<file path="config.mk">
export PLATFORM = ihp-sg13g2
export DESIGN_NAME = sdiv_seq_2n_by_n
export DESIGN_NICKNAME = d
export VERILOG_FILES = /design/src/rtl/sdiv_seq_2n_by_n.sv
export SDC_FILE = /design/constraint.sdc
export NUM_CORES = 1
export LEC_CHECK = 0
export BUFFER_PORTS_ARGS = -buffer_cell sg13g2_buf_2
export CORE_MARGIN = 24
export CORE_UTILIZATION = 30
export CTS_CLUSTER_SIZE = 4
export DETAILED_ROUTE_END_ITERATION = 8
export GPL_ROUTABILITY_DRIVEN = 1
export PLACE_DENSITY = 0.48
export RECOVER_POWER = 100
export SYNTH_ARGS = -nofsm -noshare
export SYNTH_HDL_FRONTEND = slang
export SYNTH_SLANG_ARGS = --single-unit
export TNS_END_PERCENT = 30
</file>
<file path="constraint.sdc">
create_clock -name clk -period 1.7 [get_ports clk]
set_clock_uncertainty 0.05 [all_clocks]
set_input_delay 0.17 -clock clk [delete_from_list [all_inputs] [get_ports clk]]
set_output_delay 0.17 -clock clk [all_outputs]
set_load 0.005 [all_outputs]
</file>
<file path="src/rtl/sdiv_seq_2n_by_n.sv">
// Sequential signed 2N-by-N divider: restoring division on magnitudes, signs applied at the end.
// Results truncate toward zero; out-of-range quotients and zero divisors raise flags.
module sdiv_seq_2n_by_n #(
    parameter int unsigned N = 8
) (
    input  logic                  clk,
    input  logic                  rst_n,
    input  logic                  start,
    input  logic signed [2*N-1:0] dividend,
    input  logic signed [N-1:0]   divisor,
    output logic                  busy,
    output logic                  done,
    output logic signed [N-1:0]   quotient,
    output logic signed [N-1:0]   remainder,
    output logic                  div_by_zero,
    output logic                  overflow
);

    localparam int unsigned CW = $clog2(2 * N);
    localparam logic [CW-1:0] LastIter = CW'(2 * N - 1);
    // Largest quotient magnitudes representable as signed N-bit, positive and negative.
    localparam logic [2*N-1:0] QPosMax = {{(N + 1){1'b0}}, {(N - 1){1'b1}}};
    localparam logic [2*N-1:0] QNegMax = {{N{1'b0}}, 1'b1, {(N - 1){1'b0}}};

    typedef enum logic [1:0] {
        StIdle,
        StCalc,
        StFix
    } state_e;

    state_e state_q, state_d;

    logic [2*N-1:0] dvd_q;
    logic [N-1:0]   dvs_q;
    logic           sd_q;
    logic           sv_q;
    logic [2*N-1:0] quo_q;
    logic [N:0]     rem_q;
    logic [CW-1:0]  cnt_q;

    logic           done_q;
    logic [N-1:0]   quotient_q;
    logic [N-1:0]   remainder_q;
    logic           dbz_q;
    logic           ovf_q;

    logic [2*N-1:0] dvd_abs;
    logic [N-1:0]   dvs_abs;
    logic [N+1:0]   rem_shift;
    logic [N+1:0]   trial;
    logic           q_bit;
    logic [N:0]     rem_next;
    logic           neg_q;
    logic           ovf_fix;
    logic [N-1:0]   q_fix;
    logic [N-1:0]   r_fix;

    // State register
    always_ff @(posedge clk or negedge rst_n) begin
        if (!rst_n) begin
            state_q <= StIdle;
        end else begin
            state_q <= state_d;
        end
    end

    // Next-state logic
    always_comb begin
        state_d = state_q;
        unique case (state_q)
            StIdle: if (start && (divisor != '0)) state_d = StCalc;
            StCalc: if (cnt_q == LastIter) state_d = StFix;
            StFix:  state_d = StIdle;
            default: state_d = StIdle;
        endcase
    end

    // Outputs decoded from state
    always_comb begin
        busy = (state_q != StIdle);
    end

    // Magnitudes of the operands; the most negative value maps to its unsigned magnitude.
    always_comb begin
        dvd_abs = dividend[2*N-1] ? $unsigned(-dividend) : $unsigned(dividend);
        dvs_abs = divisor[N-1] ? $unsigned(-divisor) : $unsigned(divisor);
    end

    // One restoring step: a non-negative trial difference yields a quotient bit of 1.
    always_comb begin
        rem_shift = {rem_q, dvd_q[2*N-1]};
        trial     = rem_shift - {2'b00, dvs_q};
        q_bit     = ~trial[N+1];
        rem_next  = q_bit ? trial[N:0] : rem_shift[N:0];
    end

    // Sign fix-up and range check on the final magnitudes.
    always_comb begin
        neg_q   = sd_q ^ sv_q;
        ovf_fix = neg_q ? (quo_q > QNegMax) : (quo_q > QPosMax);
        q_fix   = neg_q ? -quo_q[N-1:0] : quo_q[N-1:0];
        r_fix   = sd_q ? -rem_q[N-1:0] : rem_q[N-1:0];
    end

    always_ff @(posedge clk or negedge rst_n) begin
        if (!rst_n) begin
            dvd_q       <= '0;
            dvs_q       <= '0;
            sd_q        <= 1'b0;
            sv_q        <= 1'b0;
            quo_q       <= '0;
            rem_q       <= '0;
            cnt_q       <= '0;
            done_q      <= 1'b0;
            quotient_q  <= '0;
            remainder_q <= '0;
            dbz_q       <= 1'b0;
            ovf_q       <= 1'b0;
        end else begin
            done_q <= 1'b0;
            unique case (state_q)
                StIdle: begin
                    if (start) begin
                        if (divisor == '0) begin
                            done_q      <= 1'b1;
                            dbz_q       <= 1'b1;
                            ovf_q       <= 1'b0;
                            quotient_q  <= '0;
                            remainder_q <= '0;
                        end else begin
                            dvd_q <= dvd_abs;
                            dvs_q <= dvs_abs;
                            sd_q  <= dividend[2*N-1];
                            sv_q  <= divisor[N-1];
                            quo_q <= '0;
                            rem_q <= '0;
                            cnt_q <= '0;
                        end
                    end
                end
                StCalc: begin
                    dvd_q <= {dvd_q[2*N-2:0], 1'b0};
                    quo_q <= {quo_q[2*N-2:0], q_bit};
                    rem_q <= rem_next;
                    cnt_q <= cnt_q + CW'(1);
                end
                StFix: begin
                    done_q      <= 1'b1;
                    dbz_q       <= 1'b0;
                    ovf_q       <= ovf_fix;
                    quotient_q  <= ovf_fix ? '0 : q_fix;
                    remainder_q <= ovf_fix ? '0 : r_fix;
                end
                default: ;
            endcase
        end
    end

    assign done        = done_q;
    assign quotient    = quotient_q;
    assign remainder   = remainder_q;
    assign div_by_zero = dbz_q;
    assign overflow    = ovf_q;

endmodule

</file>
<file path="ihp-sg13g2_excerpts/config.mk">
# Some lines of ihp-sg13g2/config.mk
# The design's config.mk overrides what is set with ?=.
export DONT_USE_CELLS += \
sg13g2_lgcp_1 \
sg13g2_sighold \
sg13g2_slgcp_1 \
sg13g2_dfrbp_2
export MIN_ROUTING_LAYER    ?= Metal2
export MAX_ROUTING_LAYER    ?= Metal5
</file>
<file path="ihp-sg13g2_excerpts/tech.lef">
# Some lines of ihp-sg13g2/lef/sg13g2_tech.lef
LAYER Metal1
  TYPE ROUTING ;
  DIRECTION HORIZONTAL ;
  PITCH 0.42 ;
  WIDTH 0.16 ;
END Metal1
LAYER Metal2
  TYPE ROUTING ;
  DIRECTION VERTICAL ;
  PITCH 0.48 ;
  WIDTH 0.20 ;
END Metal2
LAYER Metal3
  TYPE ROUTING ;
  DIRECTION HORIZONTAL ;
  PITCH 0.42 ;
  WIDTH 0.20 ;
END Metal3
LAYER Metal4
  TYPE ROUTING ;
  DIRECTION VERTICAL ;
  PITCH 0.48 ;
  WIDTH 0.20 ;
END Metal4
LAYER Metal5
  TYPE ROUTING ;
  DIRECTION HORIZONTAL ;
  PITCH 0.42 ;
  WIDTH 0.20 ;
END Metal5
# Some lines of ihp-sg13g2/lef/sg13g2_stdcell.lef
SITE CoreSite
  CLASS CORE ;
  SIZE 0.48 BY 3.78 ;
END CoreSite
</file>
<file path="ihp-sg13g2_excerpts/setRC.tcl">
# Some lines of ihp-sg13g2/setRC.tcl
# Resistance in kohm and capacitance in pF, per um of wire. Final timing uses extracted values instead.
set_layer_rc -layer Metal2 -resistance 2.53519E-03 -capacitance 1.69121E-04
set_layer_rc -layer Metal3 -resistance 1.54329E-03 -capacitance 1.82832E-04
set_layer_rc -layer Metal4 -resistance 6.31424E-04 -capacitance 1.66454E-04
set_layer_rc -layer Metal5 -resistance 6.84051E-04 -capacitance 8.57431E-05
set_wire_rc -signal -resistance 2.07259E-03 -capacitance 1.73072E-04
set_wire_rc -clock -resistance 2.48603E-03 -capacitance 1.44812E-04
</file>
<file path="ihp-sg13g2_excerpts/cells.lib">
/* Excerpt of the cell library that the flow read, with its values unchanged. Cells: for some kinds
   of gate, the type with the most total area after synthesis of the first run. It also covers part
   of the worst setup path after synthesis of the first run. Some of that path's arcs have their
   delay table, with only the index points near the path's slews and loads. Of an arc's conditions,
   only those that set its delay on the path are kept. The other tables are samples, cut to their
   first index points. Everything else is left out. */
/* ihp-sg13g2/lib/sg13g2_stdcell_typ_1p20V_25C.lib */
library (sg13g2_stdcell_typ_1p20V_25C) {
  delay_model : table_lookup;
  capacitive_load_unit (1,pf);
  leakage_power_unit : "1pW";
  time_unit : "1ns";
  voltage_unit : "1V";
  nom_temperature : 25;
  nom_voltage : 1.2;
  operating_conditions (sg13g2_stdcell_typ_1p20V_25C) {
    process : 1;
    temperature : 25;
    voltage : 1.2;
  }
  power_lut_template (POWER_7x7ds1) {
    variable_1 : input_transition_time;
    variable_2 : total_output_net_capacitance;
  }
  lu_table_template (TIMING_DELAY_7x7ds1) {
    variable_1 : input_net_transition;
    variable_2 : total_output_net_capacitance;
  }
  power_lut_template (passive_POWER_7x1ds1) {
    variable_1 : input_transition_time;
  }
  cell (sg13g2_a221oi_1) {
    area : 14.5152;
    pin (Y) {
      direction : "output";
      function : "!((A1*A2)+(B1*B2)+C1)";
      max_capacitance : 0.3;
      timing () {
        related_pin : "A1";
        timing_sense : negative_unate;
        timing_type : combinational;
        when : "(A2 * B1 * !B2 * !C1)";
        cell_rise (TIMING_DELAY_7x7ds1) {
          index_1 ("0.0186, 0.0966, 0.174");
          index_2 ("0.001, 0.0234");
          values ( \
            "0.10679, 0.30735", \
            "0.135137, 0.3378", \
            "0.154811, 0.360753" \
          );
        }
      }
    }
    pin (A1) {
      direction : "input";
      capacitance : 0.00296655;
      rise_capacitance : 0.00294125;
      fall_capacitance : 0.00299185;
    }
    pin (A2) {
      direction : "input";
      capacitance : 0.00300247;
      rise_capacitance : 0.00305076;
      fall_capacitance : 0.00295419;
    }
    pin (B1) {
      direction : "input";
      capacitance : 0.00292453;
      rise_capacitance : 0.00291621;
      fall_capacitance : 0.00293285;
    }
    pin (B2) {
      direction : "input";
      capacitance : 0.00302059;
      rise_capacitance : 0.00308525;
      fall_capacitance : 0.00295594;
    }
    pin (C1) {
      direction : "input";
      capacitance : 0.0028559;
      rise_capacitance : 0.00293337;
      fall_capacitance : 0.00277843;
    }
  }
  cell (sg13g2_a22oi_1) {
    area : 10.8486;
    cell_leakage_power : 138.865;
    pin (Y) {
      direction : "output";
      function : "!((A1*A2)+(B1*B2))";
      max_capacitance : 0.3;
      internal_power () {
        related_pin : "B2";
        rise_power (POWER_7x7ds1) {
          index_1 ("0.0186, 0.0966");
          index_2 ("0.001, 0.0234, 0.039");
          values ( \
            "0.00281697, 0.00308297, 0.00307013", \
            "0.0025287, 0.00283682, 0.00290259" \
          );
        }
      }
    }
    pin (A1) {
      direction : "input";
      capacitance : 0.00310361;
      rise_capacitance : 0.00308057;
      fall_capacitance : 0.00312665;
    }
    pin (A2) {
      direction : "input";
      capacitance : 0.00309569;
      rise_capacitance : 0.00314706;
      fall_capacitance : 0.00304433;
    }
    pin (B1) {
      direction : "input";
      capacitance : 0.00303787;
      rise_capacitance : 0.00317505;
      fall_capacitance : 0.0029007;
    }
    pin (B2) {
      direction : "input";
      capacitance : 0.00301539;
      rise_capacitance : 0.00307879;
      fall_capacitance : 0.002952;
    }
  }
  cell (sg13g2_dfrbpq_1) {
    area : 48.9888;
    cell_leakage_power : 510.516;
    pin (Q) {
      direction : "output";
      function : "IQ";
      max_capacitance : 0.3;
      timing () {
        related_pin : "CLK";
        timing_sense : non_unate;
        timing_type : rising_edge;
        cell_fall (TIMING_DELAY_7x7ds1) {
          index_1 ("0.0186, 0.0966");
          index_2 ("0.001, 0.0234");
          values ( \
            "0.154285, 0.209118", \
            "0.191894, 0.246853" \
          );
        }
      }
    }
    pin (CLK) {
      direction : "input";
      capacitance : 0.00276968;
      rise_capacitance : 0.00296935;
      fall_capacitance : 0.00253673;
      internal_power () {
        rise_power (passive_POWER_7x1ds1) {
          index_1 ("0.0186, 0.0966, 0.174");
          values ( \
            "0.0110468, 0.0106605, 0.0106869" \
          );
        }
      }
    }
    pin (D) {
      direction : "input";
      capacitance : 0.00141962;
      rise_capacitance : 0.00140953;
      fall_capacitance : 0.00142972;
    }
    pin (RESET_B) {
      direction : "input";
      capacitance : 0.00508666;
      rise_capacitance : 0.00509659;
      fall_capacitance : 0.00507838;
    }
    ff (IQ,IQN) {
      clear : "RESET_B'";
      clocked_on : "CLK";
      next_state : "D";
    }
  }
  cell (sg13g2_nand2_1) {
    area : 7.2576;
    cell_leakage_power : 81.2456;
    pin (Y) {
      direction : "output";
      function : "!(A*B)";
      max_capacitance : 0.3;
    }
    pin (A) {
      direction : "input";
      capacitance : 0.00288593;
      rise_capacitance : 0.00292764;
      fall_capacitance : 0.00284422;
    }
    pin (B) {
      direction : "input";
      capacitance : 0.00297812;
      rise_capacitance : 0.00309603;
      fall_capacitance : 0.0028602;
    }
  }
  cell (sg13g2_nand3_1) {
    area : 9.072;
    pin (Y) {
      direction : "output";
      function : "!(A*B*C)";
      max_capacitance : 0.3;
      timing () {
        related_pin : "B";
        timing_sense : negative_unate;
        timing_type : combinational;
        cell_fall (TIMING_DELAY_7x7ds1) {
          index_1 ("0.0186, 0.0966");
          index_2 ("0.001, 0.0234");
          values ( \
            "0.0533148, 0.188643", \
            "0.0793009, 0.223065" \
          );
        }
      }
    }
    pin (A) {
      direction : "input";
      capacitance : 0.00287977;
      rise_capacitance : 0.00291574;
      fall_capacitance : 0.0028438;
    }
    pin (B) {
      direction : "input";
      capacitance : 0.00300949;
      rise_capacitance : 0.00311491;
      fall_capacitance : 0.00290407;
    }
    pin (C) {
      direction : "input";
      capacitance : 0.00297917;
      rise_capacitance : 0.00310025;
      fall_capacitance : 0.00285809;
    }
  }
  cell (sg13g2_o21ai_1) {
    area : 9.072;
    cell_leakage_power : 126.64;
    pin (Y) {
      direction : "output";
      function : "!((A1+A2)*B1)";
      max_capacitance : 0.3;
    }
    pin (A1) {
      direction : "input";
      capacitance : 0.00337155;
      rise_capacitance : 0.00346418;
      fall_capacitance : 0.00327892;
    }
    pin (A2) {
      direction : "input";
      capacitance : 0.0033406;
      rise_capacitance : 0.00352754;
      fall_capacitance : 0.00315366;
    }
    pin (B1) {
      direction : "input";
      capacitance : 0.00320963;
      rise_capacitance : 0.00329962;
      fall_capacitance : 0.00311964;
    }
  }
  cell (sg13g2_or3_1) {
    area : 12.7008;
    pin (X) {
      direction : "output";
      function : "(A+B+C)";
      max_capacitance : 0.3;
      timing () {
        related_pin : "B";
        timing_sense : positive_unate;
        timing_type : combinational;
        cell_rise (TIMING_DELAY_7x7ds1) {
          index_1 ("0.0966, 0.174, 0.3294, 0.6408");
          index_2 ("0.001, 0.0234");
          values ( \
            "0.100845, 0.168181", \
            "0.126526, 0.195142", \
            "0.163857, 0.234807", \
            "0.215214, 0.293916" \
          );
        }
      }
    }
    pin (A) {
      direction : "input";
      capacitance : 0.00259423;
      rise_capacitance : 0.00260481;
      fall_capacitance : 0.00258366;
    }
    pin (B) {
      direction : "input";
      capacitance : 0.00252763;
      rise_capacitance : 0.00256438;
      fall_capacitance : 0.00249088;
    }
    pin (C) {
      direction : "input";
      capacitance : 0.00240308;
      rise_capacitance : 0.00249939;
      fall_capacitance : 0.00230678;
    }
  }
}
</file>
# Cells and area after synthesis of the first run, for the excerpt's cell types
[synth_cells_by_type]
columns = ["cell_type", "n", "area_um2"]
rows = [
  ["dfrbpq_1", 76, 3723.1],
  ["a22oi_1", 43, 466.5],
  ["o21ai_1", 45, 408.2],
  ["nand2_1", 49, 355.6],
  ["nand3_1", 16, 145.2],
  ["a221oi_1", 8, 116.1],
  ["or3_1", 6, 76.2],
  ["types not in the excerpt (27)", 284, 2852.2],
  ["all cells", 527, 8143.2],
]

# Worst setup path after synthesis of the first run, arc by arc
# No wires, ideal clock.
[synth_launch]
kind = "register to register"
launch_clock_arrival_ns = 0.0000
[synth_arcs]
columns = ["cell_type", "pins", "edges", "input_slew_ns", "fanout", "load_pF", "cell_delay_ns"]
rows = [
  ["dfrbpq_1", "CLK -> Q", "rise -> fall", 0.0000, 1, 0.0084, 0.1635],
  ["buf_8", "A -> X", "fall -> fall", 0.0358, 7, 0.0213, 0.0784],
  ["nand2b_2", "A_N -> Y", "fall -> fall", 0.0242, 6, 0.0173, 0.1240],
  ["and3_2", "A -> X", "fall -> fall", 0.0723, 3, 0.0089, 0.1113],
  ["a221oi_1", "A2 -> Y", "fall -> rise", 0.0330, 4, 0.0120, 0.2225],
  ["or3_1", "B -> X", "rise -> rise", 0.2184, 2, 0.0061, 0.1530],
  ["nand3_1", "B -> Y", "rise -> fall", 0.0420, 3, 0.0089, 0.1099],
  ["a221oi_1", "A1 -> Y", "fall -> rise", 0.1048, 1, 0.0039, 0.1631],
  ["buf_4", "A -> X", "rise -> rise", 0.1190, 9, 0.0391, 0.1530],
  ["mux2_1", "S -> X", "rise -> fall", 0.0585, 1, 0.0029, 0.1613],
  ["nand3_1", "B -> Y", "fall -> rise", 0.0357, 1, 0.0014, 0.0368],
]
[synth_path_end]
arrival_time_ns = 1.4767
required_ns = 1.5298
setup_slack_ns = 0.0530

==> results of run 1 <==
## cell families (layout without fill, tap and decap cells)
| kind of cell | Yosys count | count (layout) | share of synthesized area |
|---|---|---|---|
| AND/OR/NAND/NOR | 181 | 181 | 0.194 |
| AO/OA/AOI/OAI | 132 | 132 | 0.164 |
| buffers and inverters | 89 | 214 | 0.0940 |
| flip-flops | 76 | 76 | 0.457 |
| XOR/XNOR | 41 | 41 | 0.0731 |
| multiplexers | 8 | 8 | 0.0178 |
## path summary, 6_finish.rpt
kind                                          from                       to  depth (start not counted)
setup / recovery             dvd_q[15]$_DFFE_PN0P_     rem_q[2]$_DFFE_PN0P_                         11
hold / removal                         dividend[0]     dvd_q[0]$_DFFE_PN0P_                          3
setup reg to reg             dvd_q[15]$_DFFE_PN0P_     rem_q[2]$_DFFE_PN0P_                         11
hold reg to reg            div_by_zero$_DFFE_PN0P_  div_by_zero$_DFFE_PN0P_                          2
max in group asynchronous                    rst_n  quotient[2]$_DFFE_PN0P_                          3
min in group asynchronous                    rst_n    dvd_q[12]$_DFFE_PN0P_                          1
## cells in the final DEF (no fill, tap or decap), types with 3 or more instances in the layout
| master | instances |
|---|---|
| buf_1 | 109 |
| dfrbpq_1 | 70 |
| inv_1 | 55 |
| nand2_1 | 49 |
| o21ai_1 | 45 |
| a22oi_1 | 43 |
| nor2_1 | 30 |
| buf_2 | 29 |
| a21oi_1 | 28 |
| xnor2_1 | 24 |
| nor3_1 | 22 |
| xor2_1 | 17 |
| nand3_1 | 16 |
| buf_16 | 16 |
| nand2b_1 | 13 |
| or2_1 | 8 |
| a221oi_1 | 8 |
| mux2_1 | 8 |
| nor4_1 | 7 |
| nor2b_1 | 7 |
| or3_1 | 6 |
| dfrbpq_2 | 6 |
| nand4_1 | 5 |
| a21o_1 | 4 |
| and2_1 | 4 |
| nor2_2 | 3 |
| a21oi_2 | 3 |
| buf_8 | 3 |
## sequential cells by signal (all words and copies together), names as in the netlist, 2 cells and up
| register | count |
|---|---|
| dvd_q | 16 |
| cnt_q | 4 |
| remainder | 8 |
| quo_q | 16 |
| quotient | 8 |
| rem_q | 9 |
| dvs_q | 8 |
| state_q | 2 |
## power breakdown
part / switching (µW) / internal [µW]
logic: 1600 / 1370
clock network: 600 / 1410
registers: 356 / 3350
## through the flow
step	total power [µW]	std cells
floorplan	5910	527
global placement	6490	617
detailed placement	6570	617
CTS	8610	638
global route	9210	652
finish	8690	652
## area by class of cell
type,instances,area [µm²]
clock inverter,4,21.8
fill,1723,16500
timing repair buffer,141,1120
sequential,76,3730
inverter,52,285
clock buffer,17,749
multi-input combinational,362,3690
## layer usage
layer / vias to the layer above / share of wire / GRT usage
Metal5: - / 0 / 0
Metal4: 0 / 0.019 / 0.00281
Metal3: 62 / 0.45 / 0.0795
Metal2: 1803 / 0.53 / 0.114
Metal1: 2106 / - / -
## tightest hold or removal path, cell delays in order
cell     delay (ps)
buf_1            80
a22oi_1          80
inv_1            30
## timing repair
action | 4_1_cts | 5_1_grt
setup endpoints to repair | 0 | 8
hold buffers | 0 | 0
resized for setup | 0 | 15
setup buffers | 0 | 14
==> results by group, run 1 <==
Setup path
  • Crit path kind: reg -> reg
  • Critical path cell sequence: nand3b_1, buf_1, nand3_1, o21ai_1, a21o_2, a21o_1, buf_1, nand2_2, buf_2, a22oi_1, nand3_1
  • CP max stage cell: o21ai_1
  • Crit end category: register
  • CP Launch Type: register
  • Flop-to-flop setup slack: 60 ps
  • CP top delay family: compound AO/OA/AOI/OAI gates
  • CP Buf/Inv Count: 3
  • Worst-path maximum fanout: 4
  • Slowest stage delay, CP: 210 ps
  • Worst EP required: 1820 ps
  • WP data arrival: 1770 ps

Clock tree
  • CTS root buffer: buf_8
  • CTS H-tree depth: 4
  • TritonCTS Buffers: 17
  • Longest Clk Path Bufs: 2
  • Clock sink count: 76
  • Clock-pin slew on the worst setup and hold paths: 30 ps
  • Clock latency on the worst-skew pair: 300 ps
  • CTS tree: done

Timing
  • FMAX: 0.608 GHz
  • Slew @ Worst Pin: 426 ps
  • RSZ-0062 raised after global routing: true
  • Max-fanout violation count: 1
  • Setup TNS: 0 ps
  • Slew Limit Fails: 0
  • Setup-failing EPs final: 0
  • Period utilization: 0.968
  • Slew margin rel.: 0.830
  • Hold_ws: 47.4 ps
  • Final Hold Fails: 0
  • Tmin final: 1640 ps
  • Post-route setup slack: 55.1 ps

Detailed routing
  • Post-Route WL: 15900 µm
  • DRT antenna net count: 0
  • DR WL/cell: 24.4 µm
  • Drt via density: 6.09
  • WL Metal2: 8490 µm
  • Via count: 3971
  • DR WL Metal4: 310 µm
  • Drc violations: 0
  • First-pass DRT Iterations: 4
  • Metal3 WL: 7120 µm
  • Drt first-iter violations: 211

Yosys
  • Largest area contributor in the netlist: dfrbpq_1
  • Seq/Total Area, Yosys: 0.457
  • Synth top area share: 0.457
  • Post-Syn Area: 8140 µm²
  • Post-synth top flop: dfrbpq_1
  • Ys Warns: 1
  • Netlist cell types: 34
  • Avg Synthesized Cell Area: 15.5 µm²
  • Count leader, synth: dfrbpq_1
  • Yosys reg bits: 76
  • Syn nets: 554
  • Synth Instances: 527
  • Top cells by count, synth: dfrbpq_1, inv_1, nand2_1, o21ai_1, a22oi_1
  • Largest cells by area after synthesis: dfrbpq_1, a22oi_1, o21ai_1

Placement
  • I/O Buffers: 46
  • RePlAce Congestion: 0.503
  • Pre-CTS worst setup slack: -3.46 ps
  • Hpwl dp: 12500 µm
  • Area after DPL: 8750 µm²

Global routing
  • Initial antenna violation count: 0
  • Vias in the first global route: 4026
  • Pin count of the biggest net entering global routing: 17
  • Global-route wire length before repair: 25100 µm
  • GR Util All Layers: 0.0480
  • Total congestion overflow: 0

Floorplan
  • Die height: 213 µm
  • # rows: 42
  • Core box area: 26100 µm²
  • Die area: 45300 µm²
  • Tap Count: 0
  • Io pins: 47
  • Starting Density: 0.312
  • Die Wd: 213 µm

Pwr
  • P_leak: 1.08 µW
  • P per Cell Area: 906 nW/µm²
  • Peak supply drop: 0.0116 V

Final layout
  • Layout cell share with drive strength beyond 1: 0.107
  • Area Overhead vs Synth: 17.8%
  • Ant. Diodes: 0
  • Final core utilization: 0.367
  • Post-route cell area: 9590 µm²
  • Nets: 677

Min path
  • Worst hold path type: in -> reg

Status
  • Failing checks: fanout limit
  • Status: complete, but fails checks

Job
  • Max Cap Viol: 0
Note: power is estimated with default switching activity, not from simulation.
==> run 2: changes to the inputs <==
--- a/config.mk
+++ b/config.mk
@@ -6,12 +6,14 @@
 export NUM_CORES = 1
 export LEC_CHECK = 0
 export BUFFER_PORTS_ARGS = -buffer_cell sg13g2_buf_2
+export CELL_PAD_IN_SITES_DETAIL_PLACEMENT = 2
+export CELL_PAD_IN_SITES_GLOBAL_PLACEMENT = 2
 export CORE_MARGIN = 24
 export CORE_UTILIZATION = 30
 export CTS_CLUSTER_SIZE = 4
 export DETAILED_ROUTE_END_ITERATION = 8
 export GPL_ROUTABILITY_DRIVEN = 1
-export PLACE_DENSITY = 0.48
+export PLACE_DENSITY = 0.67
 export RECOVER_POWER = 100
 export SYNTH_ARGS = -nofsm -noshare
 export SYNTH_HDL_FRONTEND = slang
==> results by group, run 2 (synthesis results as in run 1) <==
Detailed routing
  • Drt first-iter violations: 134 (-36%)
  • Drt via density: 6.20 (+1.8%)
  • Post-Route WL: 18600 µm (+17%)
  • Drc violations: 0 (unchanged)
  • DRT antenna net count: 0 (unchanged)
  • First-pass DRT Iterations: 4 (unchanged)
  • DR WL/cell: 28.6 µm (+17%)
  • Via count: 4038 (+1.7%)

Min path
  • HP Start: dividend[0]
  • Min-Delay Endpoint: dvd_q[0]$_DFFE_PN0P_
  • Hold depth: 3 (unchanged)
  • Worst hold path type: in -> reg

Timing
  • Slew Limit Fails: 0 (unchanged)
  • Max-fanout violation count: 1 (unchanged)
  • Setup-failing EPs final: 7 (+7)
  • Slew @ Worst Pin: 412 ps (-14.3 ps)
  • Slew margin rel.: 0.836 (+0.00572)
  • Tmin final: 1770 ps (+126 ps)
  • FMAX: 0.565 GHz (-7.1%)
  • Final Hold Fails: 0 (unchanged)
  • Post-route setup slack: -71.4 ps (-126 ps)
  • Period utilization: 1.04 (+0.0744)
  • RSZ-0062 raised after global routing: true

Final layout
  • Nets: 676 (-0.15%)
  • Layout cell share with drive strength beyond 1: 0.0922 (-0.0152)
  • Area Overhead vs Synth: 17.4%
  • Layout Cells excl Fill: 651 (-0.15%)
  • Most frequent cells in the layout: buf_1, dfrbpq_1, inv_1, nand2_1, o21ai_1
  • Commonest non-fill, non-tap cell in the layout: buf_1
  • Biggest regs: dvd_q: 16 flops, quo_q: 16 flops, rem_q: 9 flops
  • Ant. Diodes: 0 (unchanged)

Setup path
  • Worst flop-to-flop path startpoint: dvd_q[15]$_DFFE_PN0P_
  • Worst EP required: 1820 ps (about the same)
  • RR Endpoint: rem_q[5]$_DFFE_PN0P_
  • WP data arrival: 1890 ps (+120 ps)
  • CP Launch Type: register
  • Crit path kind: reg -> reg
  • Flop-to-flop setup slack: -70 ps (-130 ps)
  • Worst-path maximum fanout: 7 (+3)
  • Reg2reg path depth: 10 (-1)
  • Crit end category: register

Placement
  • Cell total after placement: 620 (+0.49%)
  • I/O Buffers: 46 (unchanged)
  • Hpwl dp: 14700 µm (+18%)
  • Pre-CTS worst setup slack: -63.7 ps (-60.2 ps)
  • RePlAce Congestion: 0.498 (-1.1%)

Floorplan
  • Starting Density: 0.312 (unchanged)
  • Die area: 45300 µm² (unchanged)
  • Die height: 213 µm (unchanged)
  • Io pins: 47 (unchanged)
  • Core box area: 26100 µm² (unchanged)
  • Die Wd: 213 µm (unchanged)
  • # rows: 42 (unchanged)
  • Tap Count: 0 (unchanged)

Status
  • Failing checks: fanout limit, setup timing
  • Status: complete, but fails checks

Pwr
  • P per Cell Area: 922 nW/µm² (+1.8%)
  • Pwr Total: 8820 µW (+1.5%)
  • P_leak: 1.07 µW (-0.43%)
  • Peak supply drop: 0.0351 V (+200%)

Job
  • Max Cap Viol: 0 (unchanged)

Global routing
  • Pin count of the biggest net entering global routing: 17 (unchanged)
  • Initial antenna violation count: 0 (unchanged)
  • GR Util All Layers: 0.0551 (+0.00712)
  • Global-route wire length before repair: 29800 µm (+19%)
  • Total congestion overflow: 0 (unchanged)
  • Vias in the first global route: 4470 (+11%)

Clock tree
  • Clock sink count: 76 (unchanged)
  • CTS tree: done
  • CTS H-tree depth: 4 (unchanged)
  • Longest Clk Path Bufs: 2 (unchanged)
  • Clock latency on the worst-skew pair: 290 ps (about the same)
  • CTS root buffer: buf_8
  • Hold-fix buffers at CTS: 0 (unchanged)
  • TritonCTS Buffers: 17 (unchanged)
  • Clock-pin slew on the worst setup and hold paths: 30 ps (about the same)
run 2: power breakdown:
part           total (µW)  switching, µW  internal [µW]
Combinational        3090           1740           1350
Sequential           3710            366           3340
Clock                2020            609           1410
run 2: through the flow:
step | area (µm²) | util | setup TNS [ps] | hold WS, ps
3_3_place_gp | 8800 | 0.337 | 0 | 224
2_1_floorplan | 8140 | - | 0 | 213
6_report | 9570 | 0.366 | -398 | 41.1
4_1_cts | 9640 | 0.369 | -212 | 28.9
3_5_place_dp | 8800 | 0.337 | -417 | 230
5_1_grt | 9570 | 0.366 | -2630 | 40.7
run 2: final cells by class:
cell class / instances / area, µm²
fillers: 1800 / 16600
multi-input cells: 362 / 3670
inverters: 52 / 285
clock buffers: 17 / 749
repair buffers: 140 / 1110
flip-flops and latches: 76 / 3730
clock inverters: 4 / 21.8
run 2: routing by layer:
metal   wire length [µm]  track usage
Metal3              7730       0.0836
Metal4               223     0.000291
Metal2             10700        0.143
Metal5                 3            0
run 2: repair_timing:
action / 4_1_cts / 5_1_grt
setup buffers: 7 / 3
gates resized for setup: 5 / 4
pin swaps: 11 / 8
setup endpoints to repair: 8 / 16
run 2: worst max-delay path, cell delays in order (launching register included):
cell and delay, ps:
dfrbpq_2 190, nand3b_1 150, and3_2 150, a221oi_1 210, or3_1 150, nand3_1 130
a221oi_1 190, buf_2 140, buf_8 90, mux2_1 170, nand3_1 40
run 2: worst max path at each step:
stage | from | end | depth (start not counted)
3_3_place_gp | divisor[1] | remainder[6]$_DFFE_PN0P_ | 10
5_1_grt | dvd_q[15]$_DFFE_PN0P_ | rem_q[5]$_DFFE_PN0P_ | 11
6_report | dvd_q[15]$_DFFE_PN0P_ | rem_q[5]$_DFFE_PN0P_ | 10
3_5_place_dp | dvs_q[0]$_DFFE_PN0P_ | rem_q[4]$_DFFE_PN0P_ | 10
4_1_cts | dvd_q[15]$_DFFE_PN0P_ | rem_q[1]$_DFFE_PN0P_ | 10
2_1_floorplan | rem_q[2]$_DFFE_PN0P_ | rem_q[4]$_DFFE_PN0P_ | 10
